===== src/rtl/lut_mult_pkg.sv =====
// Purpose : shared types and default widths for the lut_mult_8bit /
//           lut_div_8bit pair.
// Contents: state_t  - divider FSM states {IDLE, RUN, DONE}
//           DW, CW   - product/quotient width and its counter width for
//                      the default 8-bit operand size
package lut_mult_pkg;

  localparam int BIT_WIDTH_DEF = 8;
  localparam int DW            = 2 * BIT_WIDTH_DEF;
  localparam int CW            = $clog2(DW);

  typedef enum logic [1:0] {
    IDLE = 2'd0,
    RUN  = 2'd1,
    DONE = 2'd2
  } state_t;

endpackage


===== src/rtl/lut_div_step.sv =====
// Purpose : one combinational restoring-division step.
// Ports   : p       in   BIT_WIDTH    restored partial remainder (< divisor)
//           q_msb   in   1            next dividend bit shifted into p
//           divisor in   BIT_WIDTH    constant divisor
//           p_next  out  BIT_WIDTH    partial remainder after this step
//           q_bit   out  1            quotient bit produced by this step
module lut_div_step #(
  parameter int BIT_WIDTH = 8
) (
  input  logic [BIT_WIDTH-1:0] p,
  input  logic                 q_msb,
  input  logic [BIT_WIDTH-1:0] divisor,
  output logic [BIT_WIDTH-1:0] p_next,
  output logic                 q_bit
);

  logic        [BIT_WIDTH:0] shifted;
  logic signed [BIT_WIDTH:0] trial;

  // p < divisor, so shifted < 2*divisor and the trial difference always
  // fits BIT_WIDTH+1 signed bits; its sign bit selects restore.
  assign shifted = {p, q_msb};
  assign trial   = $signed(shifted) - $signed({1'b0, divisor});
  assign q_bit   = ~trial[BIT_WIDTH];
  assign p_next  = q_bit ? trial[BIT_WIDTH-1:0] : shifted[BIT_WIDTH-1:0];

endmodule


===== src/rtl/lut_div_8bit.sv =====
// Purpose : sequential restoring divider by the constant A_const; returns
//           quotient, remainder and an exact flag for a 2*BIT_WIDTH dividend.
// Ports   : clk        in   1            rising-edge clock
//           rst_n      in   1            asynchronous active-low reset
//           in_valid   in   1            C is valid
//           in_ready   out  1            divider can accept C
//           C          in   2*BIT_WIDTH  dividend
//           out_valid  out  1            result valid
//           out_ready  in   1            consumer accepts the result
//           X          out  2*BIT_WIDTH  floor(C / A_const)
//           R          out  BIT_WIDTH    C mod A_const
//           exact      out  1            R == 0
module lut_div_8bit
  import lut_mult_pkg::*;
#(
  parameter int          BIT_WIDTH = 8,
  parameter int unsigned A_const   = 2
) (
  input  logic                   clk,
  input  logic                   rst_n,
  input  logic                   in_valid,
  output logic                   in_ready,
  input  logic [2*BIT_WIDTH-1:0] C,
  output logic                   out_valid,
  input  logic                   out_ready,
  output logic [2*BIT_WIDTH-1:0] X,
  output logic [BIT_WIDTH-1:0]   R,
  output logic                   exact
);

  localparam int                   QW      = 2 * BIT_WIDTH;
  localparam int                   KW      = $clog2(QW);
  localparam logic [BIT_WIDTH-1:0] DIVISOR = A_const[BIT_WIDTH-1:0];

  if (A_const == 0 || A_const > (1 << BIT_WIDTH) - 1) begin : g_bad_a_const
    $fatal(1, "lut_div_8bit: A_const must lie in 1..2^BIT_WIDTH-1");
  end

  state_t               state, state_nxt;
  logic [KW-1:0]        count;
  logic [QW-1:0]        q_sh;
  logic [BIT_WIDTH-1:0] p_rem;
  logic [BIT_WIDTH-1:0] p_next;
  logic                 q_bit;
  logic                 accept;
  logic                 last_step;

  assign accept    = in_valid & in_ready;
  assign last_step = (state == RUN) && (count == '0);

  lut_div_step #(
    .BIT_WIDTH(BIT_WIDTH)
  ) u_step (
    .p      (p_rem),
    .q_msb  (q_sh[QW-1]),
    .divisor(DIVISOR),
    .p_next (p_next),
    .q_bit  (q_bit)
  );

  always_ff @(posedge clk or negedge rst_n) begin
    if (!rst_n) state <= IDLE;
    else        state <= state_nxt;
  end

  always_comb begin
    state_nxt = state;
    case (state)
      IDLE:    if (accept)    state_nxt = RUN;
      RUN:     if (last_step) state_nxt = DONE;
      DONE:    if (out_ready) state_nxt = IDLE;
      default:                state_nxt = IDLE;
    endcase
  end

  always_comb begin
    in_ready  = 1'b0;
    out_valid = 1'b0;
    case (state)
      IDLE:    in_ready  = 1'b1;
      DONE:    out_valid = 1'b1;
      default: ;
    endcase
  end

  always_ff @(posedge clk or negedge rst_n) begin
    if (!rst_n) begin
      count <= '0;
      X     <= '0;
      R     <= '0;
      exact <= 1'b0;
    end else begin
      if (accept) begin
        count <= KW'(QW - 1);
      end else if (state == RUN && count != '0) begin
        count <= count - 1'b1;
      end
      // Results are captured from the final step, so they only move on DONE entry.
      if (last_step) begin
        X     <= {q_sh[QW-2:0], q_bit};
        R     <= p_next;
        exact <= (p_next == '0);
      end
    end
  end

  // Working registers: always reloaded on accept, so they carry no reset.
  always_ff @(posedge clk) begin
    if (accept) begin
      q_sh  <= C;
      p_rem <= '0;
    end else if (state == RUN) begin
      q_sh  <= {q_sh[QW-2:0], q_bit};
      p_rem <= p_next;
    end
  end

endmodule

===== config.mk =====
export PLATFORM = asap7
export DESIGN_NAME = lut_div_8bit
export DESIGN_NICKNAME = d
export VERILOG_FILES = /design/src/rtl/lut_mult_pkg.sv /design/src/rtl/lut_div_step.sv /design/src/rtl/lut_div_8bit.sv
export SDC_FILE = /design/constraint.sdc
export NUM_CORES = 1
export LEC_CHECK = 0
export CORE_ASPECT_RATIO = 1.4
export CORE_UTILIZATION = 35
export CORNER = TC
export CTS_CLUSTER_SIZE = 12
export DETAILED_ROUTE_END_ITERATION = 10
export DONT_BUFFER_PORTS = 1
export GPL_TIMING_DRIVEN = 0
export HOLD_SLACK_MARGIN = 5.0
export PLACE_DENSITY = 0.56
export SLEW_MARGIN = 20
export SYNTH_ARGS = -nofsm -noshare
export SYNTH_HDL_FRONTEND = slang
export SYNTH_HIERARCHICAL = 1
export SYNTH_MINIMUM_KEEP_SIZE = 0
export SYNTH_SLANG_ARGS = --single-unit

===== constraint.sdc =====
# times in ps, capacitances in fF
create_clock -name clk -period 820 [get_ports clk]
set_input_delay 41 -clock clk [delete_from_list [all_inputs] [get_ports clk]]
set_output_delay 41 -clock clk [all_outputs]
set_load 0.5 [all_outputs]

Yosys cells after proc, flatten, opt, wreduce, memory -nomap -nowiden
Cells that the tools add are included.

operators by class
  multiplexer cells = 11
  bitwise logic cells = 2
  reductions and logical operators = 9
  add/subtract/negate cells = 2
  equality and inequality tests = 5

operators by type and width
  operator                                                             number
  16-bit 2-to-1 mux                                                    2
  9-bit by 3-bit subtractor with 9-bit output (second input constant)  1
  8-bit zero test                                                      1
  4-bit 2-to-1 mux                                                     2
  8-bit 2-to-1 mux                                                     1
  2-bit 2-to-1 mux                                                     3
  2-bit != test (second input constant)                                3
  2-bit case mux with 3 select lines                                   1
  4-bit zero test                                                      1
  2-bit nonzero test                                                   2
  4-bit nonzero test                                                   1
  4-bit by 1-bit subtractor with 4-bit output (second input constant)  1
  3-bit AND reduction                                                  1
  2-bit by 1-bit == test with 1-bit output (second input constant)     1
  2-bit == test (second input constant)                                1
  1-bit logical AND                                                    2
  2-bit zero test                                                      1
  1-bit 2-to-1 mux                                                     2
  1-bit AND                                                            1
  1-bit NOT                                                            1

storage, ports and cells
  input bits = 20
  flip-flop bits (word level) = 55
  word-level logic and storage cells = 36

Logic depth before layout (Yosys ltp)
Gate-level depths: netlist of run 1.

  word-level depth = 5
  depth in mapped cells = 14
  depth with buffers taken out = 14

By module
The synthesis of run 1 kept the hierarchy.

by module, submodules not included
  module        instances  area an instance (um2)  seq. area each (um2)  cells each
  lut_div_8bit  1          36.858                  18.750                259
  lut_div_step  1          7.829                   0.000                 72

Worst setup path after synthesis of run 1
OpenSTA, ideal clock, no wires.

  path kind = reg2reg
  start point = register p_rem[5]
  end point = register exact
  buffers on the path = 0
  data arrival time = 379.7 ps
  setup slack = 417.0 ps
  cell stages (with the launch flop) = 11
  path through = DFFHQNx1 > INVx1 > XNOR2x2 > AND4x1 > OA211x2 > AOI221x1 > OA211x2 > XOR2x2 > OR4x1 > OR5x1 > OAI21x1

on the way
  word-level cells in the longest chain between the ends = 3

RTL lines
  item                                         line                 source
  from (decl)                                  lut_div_8bit.sv:42   logic [BIT_WIDTH-1:0] p_rem;
  from (signal assigned)                       lut_div_8bit.sv:114  p_rem <= p_next;
  9-bit by 3-bit subtractor with 9-bit output  lut_div_step.sv:23   assign trial = $signed(shifted) - $signed({1'b0, divisor});
  8-bit 2-to-1 mux (*)                         lut_div_step.sv:25   assign p_next = q_bit ? trial[BIT_WIDTH-1:0] : shifted[BIT_WIDTH-1:0];
  net p_next[6]                                lut_div_8bit.sv:43   logic [BIT_WIDTH-1:0] p_next;
  8-bit zero test (*)                          lut_div_8bit.sv:102  exact <= (p_next == '0);
  to (signal assigned)                         lut_div_8bit.sv:102
  to (decl)                                    lut_div_8bit.sv:28   output logic exact

Mark *: on every way through the listed nets, which the timed path passes. The rest lies on a longest branch.
A chain may end at the register's enable or synchronous reset.

Worst setup path in the final report of run 1
Same ends and word-level chain as after synthesis.

==> run_results.csv, run 1 <==
group,metric,value,unit
placed_design,placement.setup.worst_slack,388,ps
floorplan,coreArea,126,um2
synthesis,post_synth_instance_area,44.7,um2
power,power-per-cell-area,9080,mW/mm2
global_route,grt_max_degree,32,
route,detail_route.first_pass.iterations,4,
synthesis,synthCells,331,
route,route.vias.total,3136,
critical_path,rr_startpoint,"p_rem[5]",
floorplan,die_w,11.5,um
outcome,outcome,"completed",
sta,timing.slew.headroom,0.572,
job,maxCapViolCount,0,
sta,finalSetupViolCount,0,
route,detail_route.vias_per_cell,6.10,
global_route,global_route.usage.m3,0.150,
clock_tree,cts.hold.buffers_added,22,
critical_path,critical_path_required,863,ps
critical_path,setup.reg_to_reg.worst_slack,388,ps
route,drc,0,
critical_path,critPathMostFrequentCell,"OA211x2_ASAP7_75t_R",
clock_tree,bufs_on_longest_clock_path,2,
synthesis,synth_sequential_area_ratio,0.420,
sta,max_freq,2.32,GHz
floorplan,start_util,0.355,
power,power.clock.fraction,0.087,
sta,skew,3.84,ps
clock_tree,clk_sinks,55,
clock_tree,clock_tree.root_cell,"BUFx4_ASAP7_75t_R",
global_route,grt-ovfl-total,0,
critical_path,worst_path_max_delay_cell,"OA211x2_ASAP7_75t_R",
clock_tree,post_cts_resized,0,
floorplan,top_level_ports,47,
synthesis,yosys_register_bits,55,
critical_path,crit_path_max_fanout,7,
sta,fin_worst_hold_slack,7.77,ps
global_route,grt_pass1_vias,3021,
clock_tree,numCtsBuffers,5,
power,power.switching_fraction,0.378,
sta,period_needed,432,ps
power,p_leak,35.3,nW
power,p_seq_frac,0.362,
critical_path,r2r_cells,10,
sta,worst_slew_pin_slew,137,ps
global_route,busiest_grt_layer,"M3",
global_route,grt.m4_usage,0.0146,
critical_path,worstPathArrival,475,ps
global_route,grt_usage,0.0642,
critical_path,ordered_cell_list_for_the_critical_path,"INVx1, XNOR2x2, AND4x1, OA211x2, AOI221x1, OA211x2, XOR2x2, OR4x1, OR5x1, OAI21x1",
power,combinationalPowerShare,0.551,
placed_design,buffer_ports.inserted,0,
global_route,grt_pass1_wl,1.44,mm
critical_path,critical_path.top_delay_family,"compound AO/OA/AOI/OAI gates",
synthesis,ys_warn_count,33,
sta,report.final.slew_viol_count,0,
critical_path,worst_setup_path_start_kind,"flop",
final_layout,n_antenna_cell,0,
power,power.switching,0.180,mW
global_route,grt_use_m2,0.121,
placed_design,dpl.hpwl,722,um
route,routed_wire_length_per_instance,1.80,um
final_layout,area.sequential,18.7,um2
route,final_antenna_net_count,0,
critical_path,timing.critical_path.slowest_cell_delay,57,ps
final_layout,area_growth_syn_to_layout,17.2,%
critical_path,critPathLaunch,"p_rem[5]",
hold_path,min_path_type,"input pin to flop",
final_layout,drive_gt1_frac,0.240,
clock_tree,htree_levels,2,
critical_path,critical_path_endpoint_category,"flop",
critical_path,cp-endpoint,"exact",
final_layout,nets,437,
synthesis,synth_area_per_cell,0.135,um2
clock_tree,postCtsSetupBuffers,0,
floorplan,std_cell_rows,49,
clock_tree,cts_tree,"built",
route,drt_first_iter_violations,77,
critical_path,critPathBufInv,1,
clock_tree,cts.reportedPaths.clkPinSlew,31,ps
final_layout,multi_input_area,20.6,um2
clock_tree,worst_skew_pair_later_pin_latency,60,ps
floorplan,chipHeight,15.4,um
final_layout,final.fill_count,653,
sta,final.setup.worst_slack,388,ps
critical_path,timing.critical_path.depth,10,
critical_path,worstReg2RegEnd,"exact",
placed_design,routabilityCongestion,0.527,
critical_path,setup.worst_path.class,"flop to flop",
sta,share_of_the_cycle_needed_by_the_critical_path_after_routing,0.526,
sta,unrepaired_setup_endpoints_after_global_routing,"no",
route,drt_wirelength,923,um
floorplan,fp.dieArea,177,um2
synthesis,synth_cell_type_count,40,
power,internal_power,0.296,mW
power,vdd_drop_max,2.34,mV
sta,setup-tns-final,0,ps
sta,finalHoldViolations,0,
-- worst min-delay path, delay by kind of cell --
family | cells | cell delay (ps)
and+or+nand+nor | 1 | 19
AOI/OAI and AO/OA | 1 | 12
buffers and inverters | 1 | 15
-- cells by family (layout without fill, tap and decap cells) --
kind of cell               count (synthesis)  after routing  synth area share
AOI/OAI and AO/OA                         96             96             0.242
xor gates and xnor gates                  13             13            0.0470
adders and majority gates                  5              5            0.0179
buffers and inverters                     92            122             0.117
DFF                                       55             55             0.420
other                                      2             57           0.00196
and+or+nand+nor                           68             68             0.154
-- cells in the mapped netlist --
cell type / count / area [um2]
AOI21x1_ASAP7_75t_R: 17 / 1.98
OAI21x1_ASAP7_75t_R: 2 / 0.233
OA211x2_ASAP7_75t_R: 12 / 1.40
NAND3x1_ASAP7_75t_R: 2 / 0.321
OR5x1_ASAP7_75t_R: 1 / 0.117
AOI221x1_ASAP7_75t_R: 1 / 0.204
BUFx6f_ASAP7_75t_R: 5 / 0.729
AND2x2_ASAP7_75t_R: 10 / 0.875
XNOR2x1_ASAP7_75t_R: 1 / 0.175
OA21x2_ASAP7_75t_R: 5 / 0.510
BUFx2_ASAP7_75t_R: 11 / 0.802
OR3x1_ASAP7_75t_R: 9 / 0.787
AO21x1_ASAP7_75t_R: 29 / 2.54
NOR3x1_ASAP7_75t_R: 1 / 0.160
FAx1_ASAP7_75t_R: 2 / 0.408
INVx2_ASAP7_75t_R: 1 / 0.0583
AOI211x1_ASAP7_75t_R: 1 / 0.175
AND4x1_ASAP7_75t_R: 26 / 2.65
MAJx2_ASAP7_75t_R: 3 / 0.394
DFFHQNx1_ASAP7_75t_R: 24 / 7.00
OR4x1_ASAP7_75t_R: 3 / 0.306
NAND3x2_ASAP7_75t_R: 1 / 0.292
TIELOx1_ASAP7_75t_R: 1 / 0.0437
AO21x2_ASAP7_75t_R: 3 / 0.306
AO32x1_ASAP7_75t_R: 15 / 1.75
TIEHIx1_ASAP7_75t_R: 1 / 0.0437
NAND2x1_ASAP7_75t_R: 4 / 0.350
AND3x2_ASAP7_75t_R: 1 / 0.102
AND5x1_ASAP7_75t_R: 2 / 0.233
INVx1_ASAP7_75t_R: 71 / 3.11
XOR2x2_ASAP7_75t_R: 1 / 0.160
DFFASRHQNx1_ASAP7_75t_R: 31 / 11.8
AOI22x1_ASAP7_75t_R: 1 / 0.146
BUFx3_ASAP7_75t_R: 3 / 0.262
AO221x1_ASAP7_75t_R: 5 / 0.729
AND3x1_ASAP7_75t_R: 8 / 0.700
AO31x2_ASAP7_75t_R: 2 / 0.467
BUFx12f_ASAP7_75t_R: 1 / 0.262
AO22x1_ASAP7_75t_R: 3 / 0.394
XNOR2x2_ASAP7_75t_R: 11 / 1.76
-- cell usage in the layout (no fill, tap or decap), types with 3 or more instances in the layout --
master                    n
OR3x1_ASAP7_75t_R         9
AO21x1_ASAP7_75t_R       29
OR4x1_ASAP7_75t_R         3
OA21x2_ASAP7_75t_R        5
AOI21x1_ASAP7_75t_R      17
TIEHIx1_ASAP7_75t_R      32
DFFASRHQNx1_ASAP7_75t_R  31
BUFx6f_ASAP7_75t_R        5
BUFx3_ASAP7_75t_R         3
AO22x1_ASAP7_75t_R        3
INVx1_ASAP7_75t_R        71
OA211x2_ASAP7_75t_R      12
TIELOx1_ASAP7_75t_R      25
AO21x2_ASAP7_75t_R        3
DFFHQNx1_ASAP7_75t_R     24
AO221x1_ASAP7_75t_R       5
AND3x1_ASAP7_75t_R        8
BUFx4_ASAP7_75t_R         5
NAND2x1_ASAP7_75t_R       4
AO32x1_ASAP7_75t_R       15
AND2x2_ASAP7_75t_R       10
MAJx2_ASAP7_75t_R         3
BUFx2_ASAP7_75t_R        33
XNOR2x2_ASAP7_75t_R      11
AND4x1_ASAP7_75t_R       26
-- layout make-up --
cell class                 instances  share of cell area
inverter                          72              0.0604
timing repair buffer              22              0.0306
tap                               98              0.0546
clock buffer                       6              0.0120
clock inverter                     2             0.00362
sequential                        55               0.358
tie                               57              0.0476
buffer                            20              0.0393
multi-input combinational        182               0.394
-- routing by layer --
| layer | share of wire | routed length (um) |
|---|---|---|
| M7 | 0 | 0 |
| M6 | 0 | 0 |
| M5 | 0.039 | 36 |
| M4 | 0.069 | 64 |
| M3 | 0.54 | 503 |
| M2 | 0.35 | 319 |
-- stage by stage --
stage	total power, mW	utilization	cells	cell area, um2
global route	0.496	0.417	514	52.4
floorplan	0.404	-	386	47.1
finish	0.476	0.417	514	52.4
CTS	0.478	0.417	514	52.4
detailed placement	0.435	0.397	484	50.0
global placement	0.433	0.397	484	50.0
-- state kept, by name, indices dropped and copies added (netlist names) --
signal and flops:
X 16, p_rem 8, state 2, R 8, exact 1, q_sh 16
count 4
-- power by group through the flow --
stage               combinational (mW)  clock (mW)  sequential [mW]
global route                     0.277      0.0438            0.175
global placement                 0.257           0            0.175
CTS                              0.264      0.0420            0.172
floorplan                        0.231           0            0.173
detailed placement               0.259           0            0.176
finish                           0.262      0.0414            0.172
-- how the worst min path moves through the flow --
stage	startpoint	end	depth (start not counted)
after global placement	rst_n	X[14]	0
after CTS	C[12]	q_sh[12]	3
final	C[12]	q_sh[12]	3
after detailed placement	rst_n	X[14]	0
after floorplan	rst_n	R[0]	0
after global routing	C[12]	q_sh[12]	3
Note: power is estimated with default switching activity, not from simulation.
==> inputs of run 2 (changes only) <==
==> constraint.sdc (replaced) <==
# times in ps, capacitances in fF
create_clock -name clk -period 445 [get_ports clk]
set_input_delay 22.25 -clock clk [delete_from_list [all_inputs] [get_ports clk]]
set_output_delay 22.25 -clock clk [all_outputs]
set_load 0.5 [all_outputs]
==> run_results.csv, run 2 (same netlist as run 1, synthesis figures left out) <==
group,metric,value,unit
placed_design,buffer_ports.inserted,0,
hold_path,min_path_cells,4,
hold_path,hold_path_end,"q_sh[7]",
sta,finalSetupViolCount,0,
critical_path,crit_path_max_fanout,5,
critical_path,critical_path_required,488,ps
global_route,grt.m4_usage,0.0146,
sta,finalHoldViolations,0,
clock_tree,numCtsBuffers,5,
route,route.vias.total,3238,
global_route,grt_pass1_wl,1.47,mm
clock_tree,worst_skew_pair_later_pin_latency,61,ps
critical_path,r2r_cells,11,
critical_path,setup.worst_path.class,"flop to flop",
route,drt_first_iter_violations,75,
job,maxCapViolCount,0,
sta,worst_slew_pin_slew,137,ps
clock_tree,htree_levels,2,
floorplan,top_level_ports,47,
placed_design,routabilityCongestion,0.527,
sta,report.final.slew_viol_count,0,
final_layout,most-common-layout-cells,"70 x INVx1_ASAP7_75t_R, 53 x BUFx2_ASAP7_75t_R, 32 x TIEHIx1_ASAP7_75t_R",
route,routed_wire_length_per_instance,1.75,um
sta,max_freq,2.34,GHz
sta,setup-tns-final,0,ps
hold_path,min_path_type,"input pin to flop",
critical_path,setup.reg_to_reg.worst_slack,18,ps
global_route,grt_use_m2,0.123,
floorplan,coreArea,126,um2
placed_design,place.detailed.instances,484,
floorplan,fp.dieArea,177,um2
power,vdd_drop_max,4.11,mV
critical_path,rr_startpoint,"p_rem[4]",
sta,unrepaired_setup_endpoints_after_global_routing,"no",
global_route,grt_max_degree,32,
final_layout,drive_gt1_frac,0.279,
route,final_antenna_net_count,0,
clock_tree,bufs_on_longest_clock_path,2,
power,p_leak,37.0,nW
sta,skew,3.89,ps
sta,period_needed,427,ps
critical_path,critical_path_endpoint_category,"flop",
final_layout,final_common_cell,"INVx1_ASAP7_75t_R",
final_layout,final.fill_count,667,
global_route,grt_usage,0.0654,
route,detail_route.first_pass.iterations,4,
hold_path,worstHoldStart,"C[7]",
clock_tree,clock_tree.root_cell,"BUFx4_ASAP7_75t_R",
floorplan,std_cell_rows,49,
floorplan,die_w,11.5,um
floorplan,chipHeight,15.4,um
final_layout,n_antenna_cell,0,
critical_path,worst_setup_path_start_kind,"flop",
sta,share_of_the_cycle_needed_by_the_critical_path_after_routing,0.959,
final_layout,reg_top3,"X x16, q_sh x16",
clock_tree,cts_tree,"built",
clock_tree,cts.reportedPaths.clkPinSlew,32,ps
outcome,outcome,"completed",
final_layout,final_cell_area,53.9,um2
critical_path,worstReg2RegEnd,"exact",
route,detail_route.vias_per_cell,6.05,
route,drt_wirelength,937,um
final_layout,nets,458,
route,drc,0,
sta,timing.slew.headroom,0.573,
global_route,grt_pass1_vias,3103,
global_route,grt-ovfl-total,0,
critical_path,worstPathArrival,470,ps
final_layout,area_growth_syn_to_layout,20.7,%
power,power-per-cell-area,16800,mW/mm2
final_layout,layoutNonFillerInstCount,535,
global_route,busiest_grt_layer,"M3",
clock_tree,clk_sinks,55,
floorplan,start_util,0.355,
placed_design,postPlaceCellArea,50.0,um2
placed_design,dpl.hpwl,722,um
global_route,global_route.usage.m3,0.154,
==> run 2: cell types whose count changed in the layout (fill, tap and decap cells not counted), sizes merged <==
cell and delta:
BUF +21
==> run 2: where the power goes <==
part | total (mW) | internal, mW | switching, mW | leakage, nW
sequential | 0.318 | 0.273 | 0.0449 | 11.0
clock | 0.0765 | 0.0273 | 0.0493 | 0.964
combinational | 0.514 | 0.268 | 0.246 | 25.0
==> run 2: metrics by stage <==
step / hold WS [ps] / setup WS, ps / power, mW / util
6_report: 10.1 / 18.3 / 0.908 / 0.429
5_1_grt: 7.24 / 2.84 / 0.947 / 0.429
4_1_cts: 5.02 / 11.4 / 0.909 / 0.428
3_5_place_dp: 1.66 / 13.1 / 0.801 / 0.397
3_3_place_gp: 1.61 / 14.8 / 0.798 / 0.397
2_1_floorplan: 1.09 / 42.0 / 0.744 / -
==> run 2: area by class of cell <==
class	count	area, um2	area share
buffer	20	2.06	0.0381
tie	57	2.49	0.0462
timing repair buffer	43	3.15	0.0584
clock inverter	2	0.190	0.00351
sequential	55	18.7	0.348
multi-input combinational	182	20.6	0.383
clock buffer	6	0.627	0.0116
inverter	72	3.18	0.0589
tap	98	2.86	0.0530
==> run 2: worst max path at each step <==
stage / endpoint / cells past startpoint / slack [ps] / start
finish: exact / 11 / 18 / p_rem[4]
global route: exact / 11 / 3 / p_rem[4]
CTS: exact / 10 / 11 / p_rem[5]
detailed placement: exact / 10 / 13 / p_rem[5]
global placement: exact / 10 / 15 / p_rem[5]
floorplan: exact / 10 / 42 / p_rem[5]
==> run 2: repair_timing <==
action                     CTS  global route
gates resized for setup      0             1
hold endpoints to repair    49             1
setup endpoints to repair    0             1
hold buffers                41             1
setup buffers                0             1
==> run 2: per-layer routing <==
layer | vias to the layer above | routed length [um]
M1 | 1293 | -
M2 | 1773 | 320
M3 | 138 | 515
M4 | 34 | 66
M5 | 0 | 35
M6 | 0 | 0
M7 | - | 0
==> run 2: critical path, stage by stage (launching register included) <==
cell and delay [ps]:
DFFHQNx1_ASAP7_75t_R 53, INVx1_ASAP7_75t_R 25, XNOR2x2_ASAP7_75t_R 42, AND4x1_ASAP7_75t_R 19, OA211x2_ASAP7_75t_R 42, AOI221x1_ASAP7_75t_R 32, BUFx3_ASAP7_75t_R 29, AND3x1_ASAP7_75t_R 25
XNOR2x2_ASAP7_75t_R 41, OR4x1_ASAP7_75t_R 37, OR5x1_ASAP7_75t_R 49, OAI21x1_ASAP7_75t_R 13
==> inputs of run 3 (changes only) <==
==> constraint.sdc (replaced) <==
# times in ps, capacitances in fF
create_clock -name clk -period 410 [get_ports clk]
set_input_delay 82 -clock clk [delete_from_list [all_inputs] [get_ports clk]]
set_output_delay 82 -clock clk [all_outputs]
set_load 0.5 [all_outputs]
==> run_results.csv, run 3 (same netlist as run 1, synthesis figures left out) <==
group,metric,value,unit
sta,skew,3.90,ps
final_layout,reg_top3,"X x16, q_sh x16",
floorplan,coreArea,126,um2
power,totalPowerFinal,0.966,mW
floorplan,fp.dieArea,177,um2
global_route,grt_max_degree,32,
hold_path,min_path_type,"input pin to flop",
placed_design,postPlaceCellArea,50.0,um2
clock_tree,bufs_on_longest_clock_path,2,
final_layout,most-common-layout-cells,"65 x INVx1_ASAP7_75t_R, 32 x TIEHIx1_ASAP7_75t_R, 31 x DFFASRHQNx1_ASAP7_75t_R",
job,maxCapViolCount,0,
power,vdd_drop_max,4.28,mV
final_layout,final_cell_area,51.5,um2
clock_tree,numCtsBuffers,5,
route,detail_route.first_pass.iterations,4,
clock_tree,clock_tree.root_cell,"BUFx4_ASAP7_75t_R",
sta,fin_worst_hold_slack,26.0,ps
floorplan,die_w,11.5,um
critical_path,critPathMostFrequentCell,"XNOR2x2_ASAP7_75t_R",
sta,finalHoldViolations,0,
sta,period_needed,406,ps
global_route,grt_usage,0.0637,
placed_design,dpl.hpwl,722,um
critical_path,setup.worst_path.class,"flop to flop",
route,drt_first_iter_violations,86,
floorplan,top_level_ports,47,
placed_design,routabilityCongestion,0.527,
clock_tree,htree_levels,2,
sta,report.final.slew_viol_count,0,
final_layout,final_common_cell,"INVx1_ASAP7_75t_R",
final_layout,layoutNonFillerInstCount,500,
global_route,grt-ovfl-total,0,
critical_path,critical_path_endpoint_category,"flop",
critical_path,worst_path_max_delay_cell,"DFFHQNx1_ASAP7_75t_R",
final_layout,nets,423,
global_route,grt_pass1_wl,1.43,mm
sta,share_of_the_cycle_needed_by_the_critical_path_after_routing,0.989,
placed_design,buffer_ports.inserted,0,
final_layout,utilization,0.410,
sta,unrepaired_setup_endpoints_after_global_routing,"yes",
final_layout,drive_gt1_frac,0.229,
sta,finalSetupViolCount,0,
route,route.vias.total,3050,
power,p_leak,34.8,nW
placed_design,place.detailed.instances,484,
clock_tree,cts_tree,"built",
sta,max_freq,2.47,GHz
floorplan,chipHeight,15.4,um
sta,worst_slew_pin_slew,138,ps
critical_path,critical_path_required,453,ps
route,routed_wire_length_per_instance,1.83,um
clock_tree,clk_sinks,55,
critical_path,worstPathArrival,449,ps
critical_path,ordered_cell_list_for_the_critical_path,"INVx2, XNOR2x2, AND4x1, OA211x2, AOI221x1, BUFx3, AND3x1, XNOR2x2, OR4x1, OR5x1, OAI21x1",
critical_path,crit_path_max_fanout,4,
power,power-per-cell-area,18700,mW/mm2
clock_tree,cts.reportedPaths.clkPinSlew,31,ps
route,drc,0,
sta,setup-tns-final,0,ps
route,final_antenna_net_count,0,
critical_path,timing.critical_path.slowest_cell_delay,58,ps
sta,timing.slew.headroom,0.569,
placed_design,placement.setup.worst_slack,-21.9,ps
clock_tree,worst_skew_pair_later_pin_latency,60,ps
route,detail_route.vias_per_cell,6.10,
floorplan,start_util,0.355,
outcome,outcome,"completed",
sta,final.setup.worst_slack,4.36,ps
final_layout,area_growth_syn_to_layout,15.3,%
critical_path,worst_setup_path_start_kind,"flop",
global_route,grt_pass1_vias,2912,
final_layout,n_antenna_cell,0,
floorplan,std_cell_rows,49,
route,drt_wirelength,913,um
critical_path,setup.reg_to_reg.worst_slack,4,ps
## run 3: layout make-up
type                            instances  area [um2]
Timing Repair Buffer                    8       0.685
Clock inverter                          2       0.190
Tie cell                               57        2.49
Multi-Input combinational cell        182        20.6
Inverter                               72        3.25
Buffer                                 20        2.06
Clock buffer                            6       0.627
Fill cell                             653        74.2
Tap cell                               98        2.86
Sequential cell                        55        18.7
## run 3: power breakdown
part	leakage (nW)	internal, mW	switching (mW)	total, mW
registers	11.0	0.296	0.0499	0.346
logic	22.9	0.277	0.261	0.537
clock network	0.964	0.0296	0.0529	0.0825
## run 3: path summary, 6_finish.rpt
path / cells past startpoint / from / endpoint
worst max-delay path: 11 / p_rem[6] / exact
worst min-delay path: 2 / out_ready / state[1]
worst max register to register: 11 / p_rem[6] / exact
worst min register to register: 1 / X[15] / X[15]
max in group asynchronous: 1 / rst_n / count[0]
min in group asynchronous: 1 / rst_n / X[10]
## run 3: worst max-delay path, delay by kind of cell (launching register included)
family | cells | cell delay [ps]
AOI/OAI and AO/OA | 3 | 80
xor gates and xnor gates | 2 | 80
and+or+nand+nor | 4 | 125
buffers and inverters | 2 | 42
DFF | 1 | 58
## run 3: what timing repair did
item / CTS / global route
setup buffers: 6 / 1
endpoints found under the hold margin: 31 / 0
hold buffers: 1 / 0
pin swaps: 4 / 1
gates resized for setup: 5 / 1
setup endpoints to repair: 1 / 1
## run 3: per-layer routing
layer  track usage  wire [um]  vias up
M2           0.119        309     1680
M5          0.0239         37        0
M6               0          0        0
M4          0.0172         70       29
M3           0.147        495      118
M1               -          -     1223
M7               0          0        -
